$ cat src/rtl/credit_tx_gate.sv
// credit_tx_gate: forwards upstream words to a downstream receiver that
// cannot backpressure, spending one credit per word. The receiver returns
// credits with single-cycle pulses on crd_rtn. crd_reinit reloads the
// credit pool to CRD_INIT. crd_ovf_err flags a return that arrived while
// the pool was already full.
//
// Handshake: a word transfers in any cycle where s_valid && s_ready are both
// high on the rising clk edge. s_ready depends only on the registered credit
// count and crd_reinit, never on s_valid. The downstream side is a bare
// strobe: m_valid is high for exactly one cycle per transferred word, and
// m_data is valid in that same cycle.
module credit_tx_gate #(
    parameter int DATA_WIDTH = 32,
    parameter int CRD_WIDTH  = 8,
    parameter int CRD_INIT   = 4
) (
    input  logic                  clk,
    input  logic                  rst_n,
    input  logic                  s_valid,
    output logic                  s_ready,
    input  logic [DATA_WIDTH-1:0] s_data,
    output logic                  m_valid,
    output logic [DATA_WIDTH-1:0] m_data,
    input  logic                  crd_rtn,
    input  logic                  crd_reinit,
    output logic [CRD_WIDTH-1:0]  crd_cnt,
    output logic                  crd_zero,
    output logic                  crd_ovf_err,
    input  logic                  err_clr
);

    localparam logic [CRD_WIDTH-1:0] L_CRD_INIT = CRD_WIDTH'(CRD_INIT);
    localparam logic [CRD_WIDTH-1:0] L_CRD_ONE  = CRD_WIDTH'(1);

    logic [CRD_WIDTH-1:0]  r_crd_cnt;
    logic                  r_m_valid;
    logic [DATA_WIDTH-1:0] r_m_data;
    logic                  r_ovf_err;

    logic                  w_ready;
    logic                  w_send;
    logic                  w_cnt_full;
    logic                  w_ovf_set;
    logic [CRD_WIDTH-1:0]  w_crd_nxt;

    // A word may be taken while credits remain. A reload cycle is held off
    // so that the reload does not race with a spend.
    assign w_ready    = (r_crd_cnt != '0) && !crd_reinit;
    assign w_send     = s_valid && w_ready;
    assign w_cnt_full = (r_crd_cnt == L_CRD_INIT);

    // A return that finds the pool already full is an overflow. A return
    // that arrives together with a send or a reload is not.
    assign w_ovf_set  = crd_rtn && !w_send && !crd_reinit && w_cnt_full;

    // Next credit count. A reload wins over everything else. When a send and
    // a return happen together they cancel out. The count saturates at
    // CRD_INIT on the top end. No send is possible at zero, so the count
    // can never underflow.
    always_comb begin
        w_crd_nxt = r_crd_cnt;
        if (crd_reinit) begin
            w_crd_nxt = L_CRD_INIT;
        end else if (w_send && crd_rtn) begin
            w_crd_nxt = r_crd_cnt;
        end else if (w_send) begin
            w_crd_nxt = r_crd_cnt - L_CRD_ONE;
        end else if (crd_rtn && !w_cnt_full) begin
            w_crd_nxt = r_crd_cnt + L_CRD_ONE;
        end
    end

    // Credit counter register. Reset reloads the full pool.
    always_ff @(posedge clk or negedge rst_n) begin
        if (!rst_n) begin
            r_crd_cnt <= L_CRD_INIT;
        end else begin
            r_crd_cnt <= w_crd_nxt;
        end
    end

    // Downstream strobe. It is high for one cycle after each send.
    always_ff @(posedge clk or negedge rst_n) begin
        if (!rst_n) begin
            r_m_valid <= 1'b0;
        end else begin
            r_m_valid <= w_send;
        end
    end

    // Payload register. It loads only on a send and holds otherwise.
    always_ff @(posedge clk or negedge rst_n) begin
        if (!rst_n) begin
            r_m_data <= '0;
        end else if (w_send) begin
            r_m_data <= s_data;
        end
    end

    // Sticky overflow flag. A new overflow wins over a coincident clear.
    always_ff @(posedge clk or negedge rst_n) begin
        if (!rst_n) begin
            r_ovf_err <= 1'b0;
        end else if (w_ovf_set) begin
            r_ovf_err <= 1'b1;
        end else if (err_clr) begin
            r_ovf_err <= 1'b0;
        end
    end

    assign s_ready     = w_ready;
    assign m_valid     = r_m_valid;
    assign m_data      = r_m_data;
    assign crd_cnt     = r_crd_cnt;
    assign crd_zero    = (r_crd_cnt == '0);
    assign crd_ovf_err = r_ovf_err;

endmodule

$ cat config.mk
export PLATFORM = asap7
export DESIGN_NAME = credit_tx_gate
export DESIGN_NICKNAME = d
export VERILOG_FILES = /design/src/rtl/credit_tx_gate.sv
export SDC_FILE = /design/constraint.sdc
export NUM_CORES = 1
export LEC_CHECK = 0
export BUFFER_PORTS_ARGS = -buffer_cell BUFx2_ASAP7_75t_R
export CORE_MARGIN = 0.5
export CORE_UTILIZATION = 33
export CORNER = BC
export DETAILED_ROUTE_END_ITERATION = 12
export PLACE_DENSITY = 0.57
export SETUP_SLACK_MARGIN = 30.0
export SLEW_MARGIN = 0
export SYNTH_ARGS = -nofsm -noshare
export SYNTH_HDL_FRONTEND = slang
export SYNTH_SLANG_ARGS = --single-unit
export TNS_END_PERCENT = 1
$ cat constraint.sdc
# times in ps, capacitances in fF
create_clock -name clk -period 370 [get_ports clk]
set_clock_uncertainty 10 [all_clocks]
set_input_delay 18.5 -clock clk [delete_from_list [all_inputs] [get_ports clk]]
set_output_delay 18.5 -clock clk [all_outputs]
set_load 2 [all_outputs]
# After elaboration in Yosys (flattened, before gate mapping)
# Index checks and enable logic that the tools add are counted.
word_totals:
  ram_bits: 0
  in_bits: 38
  reg_bits: 42
  latch_bits: 0
  mem_bits_ro: 0
  elab_cells: 29
  out_inout_bits: 44
  mem_count: 0
classes:
  n_reduce_logical: 15
  n_mux: 6
  mul: 0
  magnitude_cmp: 0
  n_eq_ne: 2
  add_sub_neg: 2
  div: 0
  n_bitwise: 0
  shift: 0
ops:
  columns: ["operator", "n"]
  rows:
  - ["2-to-1 mux 8 bit", 4]
  - ["adder 8 x 1 -> 8 bit (second input constant)", 1]
  - ["== test 8 x 3 -> 1 bit (second input constant)", 1]
  - ["logical NOT 8 bit", 1]
  - ["nonzero test 8 bit", 1]
  - ["subtractor 8 x 1 -> 8 bit (second input constant)", 1]
  - ["logical AND 1 bit", 7]
  - ["logical NOT 1 bit", 3]
  - ["nonzero test 3 bit", 1]
  - ["2-to-1 mux 1 bit", 2]
  - ["!= test 2 bit (second input constant)", 1]
  - ["AND reduction 2 bit", 1]
  - ["nonzero test 2 bit", 1]

# Logic depth before layout (Yosys ltp)
# Gate-level depths: netlist of the first run.
depth:
  depth_word: 8
  depth_mapped: 15
  mapped_depth_nobuf: 11

# Worst setup path after synthesis of the first run
# Ideal clock, no wire load.
synth_path:
  kind: "register -> register"
  from: "register r_crd_cnt[1], in the netlist crd_cnt[1]"
  to: "register r_crd_cnt[6], in the netlist crd_cnt[6]"
  setup_ps: 14.7
  n_path_buf: 3
  t_required_ps: 345.3
  synth_period_minus_slack_ps: 317.9
  t_arrival_ps: 293.3
  path_stages_with_launch: 15
  setup_slack_ps: 52.1
  path_cell_list: "DFFASRHQNx1 > AND4x2 > AND2x4 > OR2x2 > BUFx6f > INVx5 > BUFx12f > BUFx6f > FAx1 > OR3x1 > OR3x1 > INVx1 > AO21x1 > AND3x1 > OA21x2"
synth_via:
  elab_chain_len: 6
  word_cells_on_any_way: 16
  cone_classes: "2 x add/sub; 2 x eq/ne; 4 x mux; 8 x reduce/logical"
synth_rtl:
  columns: ["element", "line", "rtl"]
  rows:
  - ["start: declaration", "35", "logic [CRD_WIDTH-1:0] r_crd_cnt;"]
  - ["start signal: assignment", "78", "r_crd_cnt <= w_crd_nxt;"]
  - ["nonzero test 8 bit *", "48", "assign w_ready = (r_crd_cnt != '0) && !crd_reinit;"]
  - ["logical AND 1 bit *", "48", null]
  - ["logical AND 1 bit *", "49", "assign w_send = s_valid && w_ready;"]
  - ["via w_send", "41", "logic w_send;"]
  - ["2-to-1 mux 8 bit or logical AND 1 bit (tied branches)", "66, 64", null]
  - ["2-to-1 mux 8 bit or != test 2 bit (tied branches)", null, null]
  - ["2-to-1 mux 8 bit or AND reduction 2 bit (tied branches)", null, null]
# Mark *: on every way through the listed nets, which the timed path passes. The rest lies on a longest branch. The select of a mux whose other input is x is not followed.
# A chain may end at the register's enable or synchronous reset.

# Worst setup path in the final report of the first run
layout_path:
  from: "register r_crd_cnt[6], in the netlist crd_cnt[6]"
  to: "register r_crd_cnt[6], in the netlist crd_cnt[6]"
layout_via:
  elab_chain_len: 6
  word_cells_on_any_way: 16
  cone_classes: "2 x add/sub; 2 x eq/ne; 4 x mux; 8 x reduce/logical"
layout_rtl:
  columns: ["element"]
  rows:
  - ["branches (longest 6 deep; another with adder 8 x 1 -> 8 bit)"]
# Parallel ways; which one is timed is not known. The select of a mux whose other input is x is not followed.

==> impl_results.md, run 1 <==
* Mapped Cells at 222
* GP Congestion at 0.4969
* WS Path Type: reg2reg
* Die width at 10.79 um
* Die area at 116.4 um2
* Setup TNS at 0 ps
* Slew margin rel. at 55.26%
* DP HPWL at 427.3 um
* Mean Syn Cell Area at 0.1425 um2
* Final nets at 439
* Worst-Margin Slew at 143.2 ps
* TritonRoute pass-1 iters at 2
* Required time worst endpoint at 391 ps
* Gr usage total at 6.739%
* Period minus WS final at 321.8 ps
* Postcts setup bufs at 0
* Final Non-Filler Cells at 473
* Clock Path Buffers at 2
* Starting Density at 33.47%
* Number of global-route vias before repair at 2289
* Placed Cells at 405
* Most common cell after layout, fill and taps aside: BUFx2
* Status: complete, no violations
* CP startpoint kind: register
* CP Capture Type: register
* Worst IR drop on VDD at 0.003269 V
* Simple-gate share of the synthesized area at 18.99%
* Die Y at 10.79 um
* Crit path DAT at 342 ps
* Diode count at 0
* Compound-Gate Fraction of Synth Area at 15.58%
* Synthesis Warnings at 1
* Final Cycle Share at 86.97%
* Hold Violations, Final at 0
* Drt via density at 5.273
* Setup Viol. Count Final at 0
* Fmax at 3108 MHz
* Top Ports at 82
* Adder-cell area share of the yosys netlist at 0.6455%
* Post-synthesis xor/xnor area fraction at 2.720%
* RSZ-0062 raised after global routing: no
* Most frequent cells in the layout: BUFx2 (147), INVx1 (44), DFFASRHQNx1 (42), TIEHIx1 (42), AO21x1 (35)
* PwrDens at 14020 nW/um2
* Sequential area share after synthesis at 50.35%
* Row count at 36
* Fin. max-slew vios at 0
* DR vias at 2494
* First-pass GRT wire length at 993 um
* Final Hold Slack at 0.8330 ps
* Synth cell types at 33
* Clock Latency Late Sink at 40 ps
* Total CTS buffers at 5
* Synth Register Bits at 42
* Share of layout cells above drive strength 1 at 49.63%
* Pin count of the biggest net entering global routing at 43
* Overall power at 0.0006316 W
* Post_cts resized at 0
* Max_cap viols at 0
* Largest family of logic cells by synthesized area: simple AND/OR/NAND/NOR gates
* Area growth syn-to-layout at 42.42%
* Core ar. at 94.48 um2
* Remaining antenna violation count at 0
* Total clock sinks at 42
* Max FO, Critical Path at 41
* Buffers on Ports at 81
* Static Leak at 21.65 nW
* Tightest Hold Check Type: in2async
* Post-Syn Area at 31.62 um2
* H-tree levels at 2
* # DRC at 0
* Overflow after GRT at 0
* CTS tree: done
* Total Wirelength at 633 um
* Avg WL per Cell at 1.338 um
* Clock Root Buffer: BUFx2
* Reg clk slew, reported paths at 29 ps
* DRT iter0 DRCs at 60
==> timing repair <==
action	CTS	global route
setup endpoints to repair	0	0
endpoints found under the hold margin	78	20
hold buffers	40	20
==> per-stage QoR <==
step	setup WS (ps)	utilization [%]	instance area, um2
2_1_floorplan	52.07	-	33.42
3_3_place_gp	55.93	42.41	40.07
3_5_place_dp	52.48	42.41	40.07
4_1_cts	50.83	46.13	43.58
5_1_grt	38.96	47.67	45.04
6_report	48.21	47.67	45.04
==> logic make-up after synthesis <==
kind of cell,count (synthesis)
and+or+nand+nor,64
buffers and inverters,58
AOI/OAI and AO/OA,51
DFF,42
xor gates and xnor gates,5
adders and majority gates,1
other,1
==> final cells by class <==
class	instances	area, um2
fillers	518	49.44
tie cells	42	1.837
clock inverters	2	0.1604
clock buffers	6	0.4374
multi-input cells	121	12.00
flip-flops and latches	42	15.92
repair buffers	142	10.37
well taps	72	2.100
inverters	46	2.216
==> cell usage after synthesis <==
master,instances,area (um2)
XNOR2x1,4,0.6998
DFFASRHQNx1,42,15.92
OAI22x1,2,0.2916
AND4x2,1,0.1166
NAND2x1,5,0.4374
BUFx3,3,0.2624
NOR2x1,5,0.4374
INVx1,44,1.925
AO21x1,35,3.062
INVx11,1,0.1895
OA22x2,1,0.1458
OR2x2,3,0.2624
BUFx2,3,0.2187
NAND3x1,1,0.1604
XOR2x2,1,0.1604
TIEHIx1,1,0.04374
AND5x1,4,0.4666
AO32x1,2,0.2333
INVx5,1,0.1021
AND4x1,5,0.5103
BUFx12f,1,0.2624
FAx1,1,0.2041
AO21x2,2,0.2041
OAI21x1,1,0.1166
OA211x2,1,0.1166
OA21x2,4,0.4082
AOI21x1,3,0.3499
AND3x1,4,0.3499
AND2x4,2,0.2916
AND2x2,32,2.799
OR3x1,2,0.1750
BUFx4f,1,0.1166
BUFx6f,4,0.5832
==> registers in the layout, indices dropped and copies added, names as in the netlist <==
| register | count |
|---|---|
| m_valid | 1 |
| crd_ovf_err | 1 |
| crd_cnt | 8 |
| m_data | 32 |
==> worst max-delay path: stages (launching register included) <==
cell         delay (ps)
DFFASRHQNx1          62
AND4x2               28
AND2x4               17
OR2x2                21
INVx5                21
FAx1                 39
OR3x1                31
OR3x1                22
INVx1                 6
AO21x1               16
AND3x1               18
OA21x2               15
==> metal layers <==
layer / GRT usage (%) / up-vias / wire (um)
M6: 0 / 0 / 0
M3: 13.48 / 147 / 299
M5: 1.737 / 0 / 20
M2: 15.49 / 1300 / 245
M7: 0 / - / 0
M1: - / 1002 / -
M4: 2.286 / 45 / 67
==> where the power goes <==
part	switching, W	total, W	internal [W]	leakage [nW]
clock	0.0000573	0.0000825	0.0000252	0.375
sequential	0.0000309	0.000239	0.000208	4.75
combinational	0.000161	0.000310	0.000149	16.5
==> path summary, 6_finish.rpt <==
| check | start | to | slack, ps | depth (start not counted) |
|---|---|---|---|---|
| worst min-delay path | rst_n | m_data[21] | 0.8 | 2 |
| worst min register to register | m_data[6] | m_data[6] | 38 | 2 |
| worst max register to register | crd_cnt[6] | crd_cnt[6] | 48 | 11 |
| max in group asynchronous | rst_n | crd_cnt[2] | 294 | 2 |
| worst max-delay path | crd_cnt[6] | crd_cnt[6] | 48 | 11 |
| min in group clk | s_data[11] | m_data[11] | 2 | 4 |
No activity file was read; power rests on OpenSTA's default activity.
==> run 2, diff against run 1 <==
CORE_MARGIN = default   (was 0.5)
==> run 2 against run 1 <==
Utilization rose by 0.092 points. Worst hold slack improved by 1.2 ps. First-iteration DRC count shrank 37%. Clock power shrank 2.8%. Sequential share of layout area grew 0.94 points. Largest cell class unchanged. Highest routed layer unchanged.
==> impl_results.md, run 2 (synthesis gave the netlist of run 1 again) <==
* Clock Path Buffers at 2
* Cell Int Power at 0.0003811 W
* WS Path Type: reg2reg
* Pin count of the biggest net entering global routing at 43
* Top layer in use: M5
* Total clock sinks at 42
* DRT iter0 DRCs at 38
* Crit path DAT at 337 ps
* Max_cap viols at 0
* WP depth at 11
* DRT M2 WL at 257 um
* Clock Latency Late Sink at 39 ps
* Die area at 139.0 um2
* Sw power at 0.0002460 W
* Status: complete, no violations
* DR vias at 2427
* Overflow after GRT at 0
* Post_cts resized at 0
* Reg clk slew, reported paths at 27 ps
* H-tree levels at 2
* Family with the most delay on the worst path: simple AND/OR/NAND/NOR gates
* Max FO, Critical Path at 41
* Critical path's slowest cell: DFFASRHQNx1
* Clock Root Buffer: BUFx2
* Finished layout cell area at 43.87 um2
* Worst IR drop on VDD at 0.003018 V
* Setup TNS at 0 ps
* Max reg flops at 32
* GP Congestion at 0.5026
* Share of layout cells above drive strength 1 at 47.67%
* Wire length on M3 at 292 um
* M4 Wirelength at 71 um
* Die width at 11.79 um
* Core ar. at 91.85 um2
* Worst Path Buf+Inv at 2
* Total Wirelength at 655 um
* Die Y at 11.79 um
* First-pass GRT wire length at 1.063 mm
* Fmax at 3147 MHz
* Placed Cells at 403
* CP most frequent cell: OR3x1
* Sequential Power Share at 38.0%
* Tightest Hold Check Type: in2async
* Area growth syn-to-layout at 38.73%
* Required time worst endpoint at 389 ps
* Placed instance area at 40.01 um2
* Most common cell after layout, fill and taps aside: BUFx2
* Fin. max-slew vios at 0
* Worst-Margin Slew at 139.4 ps
* TritonRoute pass-1 iters at 3
* R2r endpoint: crd_cnt[6]
* Slowest cell delay on critical path at 62 ps
* Final nets at 424
* Total CTS buffers at 5
* CP Capture Type: register
* Buffers on Ports at 81
* Clock share of power at 12.8%
* Number of global-route vias before repair at 2412
* Starting Density at 34.43%
* Static Leak at 20.98 nW
* Slew margin rel. at 56.43%
* RSZ-0062 raised after global routing: no
* Hold Violations, Final at 0
* Gr usage total at 5.850%
* Final Non-Filler Cells at 456
* Period minus WS final at 317.8 ps
* DP HPWL at 467.4 um
* Sw Share at 39.22%
* # DRC at 0
* Reg2Reg Depth at 11
* CP startpoint kind: register
* CTS tree: done
* Drt via density at 5.322
* Logic pwr share at 49.2%
* Top Ports at 82
* Setup Viol. Count Final at 0
* PwrDens at 14290 nW/um2
* Overall power at 0.0006271 W
* Remaining antenna violation count at 0
* Avg WL per Cell at 1.436 um
* R2R setup slack at 52 ps
* Row count at 35
* Final Cycle Share at 85.89%
* Diode count at 0
* Most frequent cells in the layout: BUFx2 (133), INVx1 (44), DFFASRHQNx1 (42), TIEHIx1 (42), AO21x1 (35)
* Crit-path cells: AND4x2, AND2x4, OR2x2, INVx5, FAx1, OR3x1, OR3x1, INVx1, AO21x1, AND3x1, OA21x2
* Reg2Reg Launch Point: crd_cnt[6]
run 2: how the worst max path moves through the flow:
stage	startpoint	to
2_1_floorplan	crd_cnt[1]	crd_cnt[6]
3_3_place_gp	crd_cnt[6]	crd_cnt[6]
3_5_place_dp	crd_cnt[6]	crd_cnt[6]
4_1_cts	crd_cnt[6]	crd_cnt[6]
5_1_grt	crd_cnt[6]	crd_cnt[6]
6_report	crd_cnt[6]	crd_cnt[6]
run 2: cell type report:
class	instances	area [um2]
fillers	499	47.98
flip-flops and latches	42	15.92
multi-input cells	121	12.00
repair buffers	127	9.273
inverters	46	2.216
well taps	70	2.041
tie cells	42	1.837
clock buffers	7	0.5103
clock inverters	1	0.07290
run 2: worst reg2reg max path: stages, from the launching register on:
cell and delay [ps]:
DFFASRHQNx1 62, AND4x2 29, AND2x4 18, OR2x2 21
INVx5 21, FAx1 40, OR3x1 30, OR3x1 22
INVx1 6, AO21x1 16, AND3x1 18, OA21x2 15
run 2: repair_timing:
action / in CTS / in global routing
setup buffers: 0 / 0
hold buffers: 39 / 6
hold endpoints to repair: 78 / 6
run 2: power groups by stage:
stage | Clock, W | Sequential (W) | Combinational, W
2_1_floorplan | 0 | 0.000233 | 0.000243
3_3_place_gp | 0 | 0.000243 | 0.000298
3_5_place_dp | 0 | 0.000243 | 0.000298
4_1_cts | 0.0000837 | 0.000238 | 0.000309
5_1_grt | 0.0000877 | 0.000241 | 0.000324
6_report | 0.0000802 | 0.000238 | 0.000308
run 2: metrics by stage:
step | util (%) | hold WS (ps) | setup slack (ps)
floorplan | - | -17.29 | 52.07
global placement | 43.56 | 25.10 | 56.16
detailed placement | 43.56 | 25.24 | 54.25
CTS | 47.29 | 0.8226 | 52.10
global route | 47.76 | 0.03172 | 41.67
finish | 47.76 | 2.009 | 52.22
run 2: layer usage:
metal	GRT usage, %	up-vias
M3	11.56	121
M1	-	970
M2	12.74	1296
M7	0	-
M6	0	0
M5	1.715	0
M4	2.733	40
==> run 3, diff against run 2 <==
--- a/config.mk
+++ b/config.mk
@@ -7,8 +7,8 @@
 export LEC_CHECK = 0
 export BUFFER_PORTS_ARGS = -buffer_cell BUFx2_ASAP7_75t_R
-export CORE_UTILIZATION = 33
+export CORE_UTILIZATION = 27
 export CORNER = BC
 export DETAILED_ROUTE_END_ITERATION = 12
-export PLACE_DENSITY = 0.57
+export PLACE_DENSITY = 0.49
 export SETUP_SLACK_MARGIN = 30.0
 export SLEW_MARGIN = 0
==> constraint.sdc (replaced) <==
# times in ps, capacitances in fF
create_clock -name clk -period 370 [get_ports clk]
set_clock_uncertainty 10 [all_clocks]
set_input_delay 92.5 -clock clk [delete_from_list [all_inputs] [get_ports clk]]
set_output_delay 92.5 -clock clk [all_outputs]
set_load 5 [all_outputs]
==> run 3 against run 2 <==
Sequential share of layout area up 2.1 points. Critical path type is now reg2out. Power up 15%. Sequential power about the same. Via count down 5.4%. Largest power group unchanged. Cell area down 5.4%.
==> impl_results.md, run 3 (synthesis gave the netlist of run 1 again) <==
* Status: complete, no violations
* Total CTS buffers at 5
* Total Wirelength at 688 um
* Die width at 12.82 um
* WS Path Type: reg2out
* Finished layout cell area at 41.51 um2
* Starting Density at 27.95%
* Post_cts resized at 0
* Total clock sinks at 42
* Final Cycle Share at 78.09%
* Share of layout cells above drive strength 1 at 41.28%
* Reg clk slew, reported paths at 19 ps
* CTS Hold Buffers Added at 0
* Sequential Power Share at 33.5%
* Row count at 39
* R2r endpoint: crd_cnt[7]
* Diode count at 0
* Clock share of power at 16.9%
* Hold_sp: crd_ovf_err
* Clock Root Buffer: BUFx4
* Placed instance area at 40.50 um2
* Drt via density at 5.441
* DR vias at 2296
* Die area at 164.4 um2
* DP HPWL at 510.8 um
* Gr usage total at 5.095%
* PwrDens at 17300 nW/um2
* Overflow after GRT at 0
* Core ar. at 113.2 um2
* First-pass GRT wire length at 1.079 mm
* Clock Path Buffers at 2
* Final nets at 382
* Tightest Hold Check Type: reg2reg
* R2R setup slack at 84 ps
* Final Non-Filler Cells at 422
* Required time worst endpoint at 268 ps
* Slew margin rel. at 73.53%
* Number of global-route vias before repair at 2227
* Setup Viol. Count Final at 0
* Buffers on Ports at 81
* Worst Setup SP: crd_cnt[1]
* Crit path DAT at 186 ps
* Hold path cells at 2
* H-tree levels at 2
* Max FO, Critical Path at 6
* Cell Int Power at 0.0004148 W
* Top Ports at 82
* Pin count of the biggest net entering global routing at 41
* Static Leak at 19.73 nW
* CP startpoint kind: register
* RSZ-0062 raised after global routing: no
* Max reg flops at 32
* CTS tree: done
* Clock Latency Late Sink at 42 ps
* Setup TNS at 0 ps
* Worst-Margin Slew at 84.72 ps
* CP Capture Type: primary output
* Die Y at 12.82 um
* Reg2Reg Depth at 9
* Fmax at 3461 MHz
* GP Congestion at 0.4851
* Reg2Reg Launch Point: crd_cnt[6]
* # DRC at 0
* TritonRoute pass-1 iters at 3
* Area growth syn-to-layout at 31.26%
* Placed Cells at 414
* Period minus WS final at 288.9 ps
* Most common cell after layout, fill and taps aside: BUFx2
* DRT iter0 DRCs at 29
* Max_cap viols at 0
* Most frequent cells in the layout: BUFx2 (81), INVx1 (44), DFFASRHQNx1 (42), TIEHIx1 (42), AO21x1 (35)
* Remaining antenna violation count at 0
* Avg WL per Cell at 1.630 um
* Hold path endpoint: crd_ovf_err
* Final Hold Slack at 36.89 ps
* Fillers at 606
* Sw Share at 42.25%
* Fin. max-slew vios at 0
* Sw power at 0.0003035 W
* Logic pwr share at 49.6%
* Hold Violations, Final at 0
* Postcts setup bufs at 0
* Worst IR drop on VDD at 0.004305 V
## run 3: cell types whose count changed in the layout (fill, tap and decap cells not counted), sizes merged
cell	change
BUF	-42
## run 3: through the flow
stage	utilization, %	total power [W]	worst slack [ps]
4_1_cts	36.68	0.0007255	80.85
6_report	36.68	0.0007182	81.07
2_1_floorplan	-	0.0005308	41.33
5_1_grt	36.68	0.0007455	76.26
3_5_place_dp	35.79	0.0006034	46.69
3_3_place_gp	35.79	0.0006040	48.78
## run 3: area by class of cell
type	count	area [um2]	share of cell area [%]
well taps	78	2.274	5.479
multi-input cells	121	12.00	28.91
repair buffers	85	6.255	15.07
flip-flops and latches	42	15.92	38.36
inverters	46	2.216	5.339
clock buffers	7	0.9185	2.213
clock inverters	1	0.08748	0.2107
tie cells	42	1.837	4.426
## run 3: layer usage
metal | vias up | GRT usage, % | part of all wire (%) | routed length, um
M1 | 887 | - | - | -
M3 | 129 | 9.418 | 44 | 302
M4 | 40 | 2.308 | 10 | 70
M2 | 1240 | 11.92 | 42 | 290
M7 | - | 0 | 0 | 0
M6 | 0 | 0 | 0 | 0
M5 | 0 | 1.455 | 3.6 | 25
## run 3: power groups by stage
stage	logic [W]	clock network, W	registers (W)
6_report	0.000356	0.000122	0.000240
5_1_grt	0.000373	0.000130	0.000243
4_1_cts	0.000360	0.000125	0.000240
3_5_place_dp	0.000359	0	0.000245
3_3_place_gp	0.000359	0	0.000245
2_1_floorplan	0.000297	0	0.000233
## run 3: worst max-delay path by stage
stage,slack [ps],endpoint
after floorplan,41,crd_cnt[6]
after global placement,49,crd_cnt[7]
after detailed placement,47,crd_cnt[7]
after CTS,81,s_ready
after global routing,76,s_ready
final,81,s_ready
## run 3: critical path, stage by stage, from the launching register on
cell	delay (ps)
DFFASRHQNx1	60
AND4x2	38
AND2x4	17
NOR2x1	7
BUFx2	21
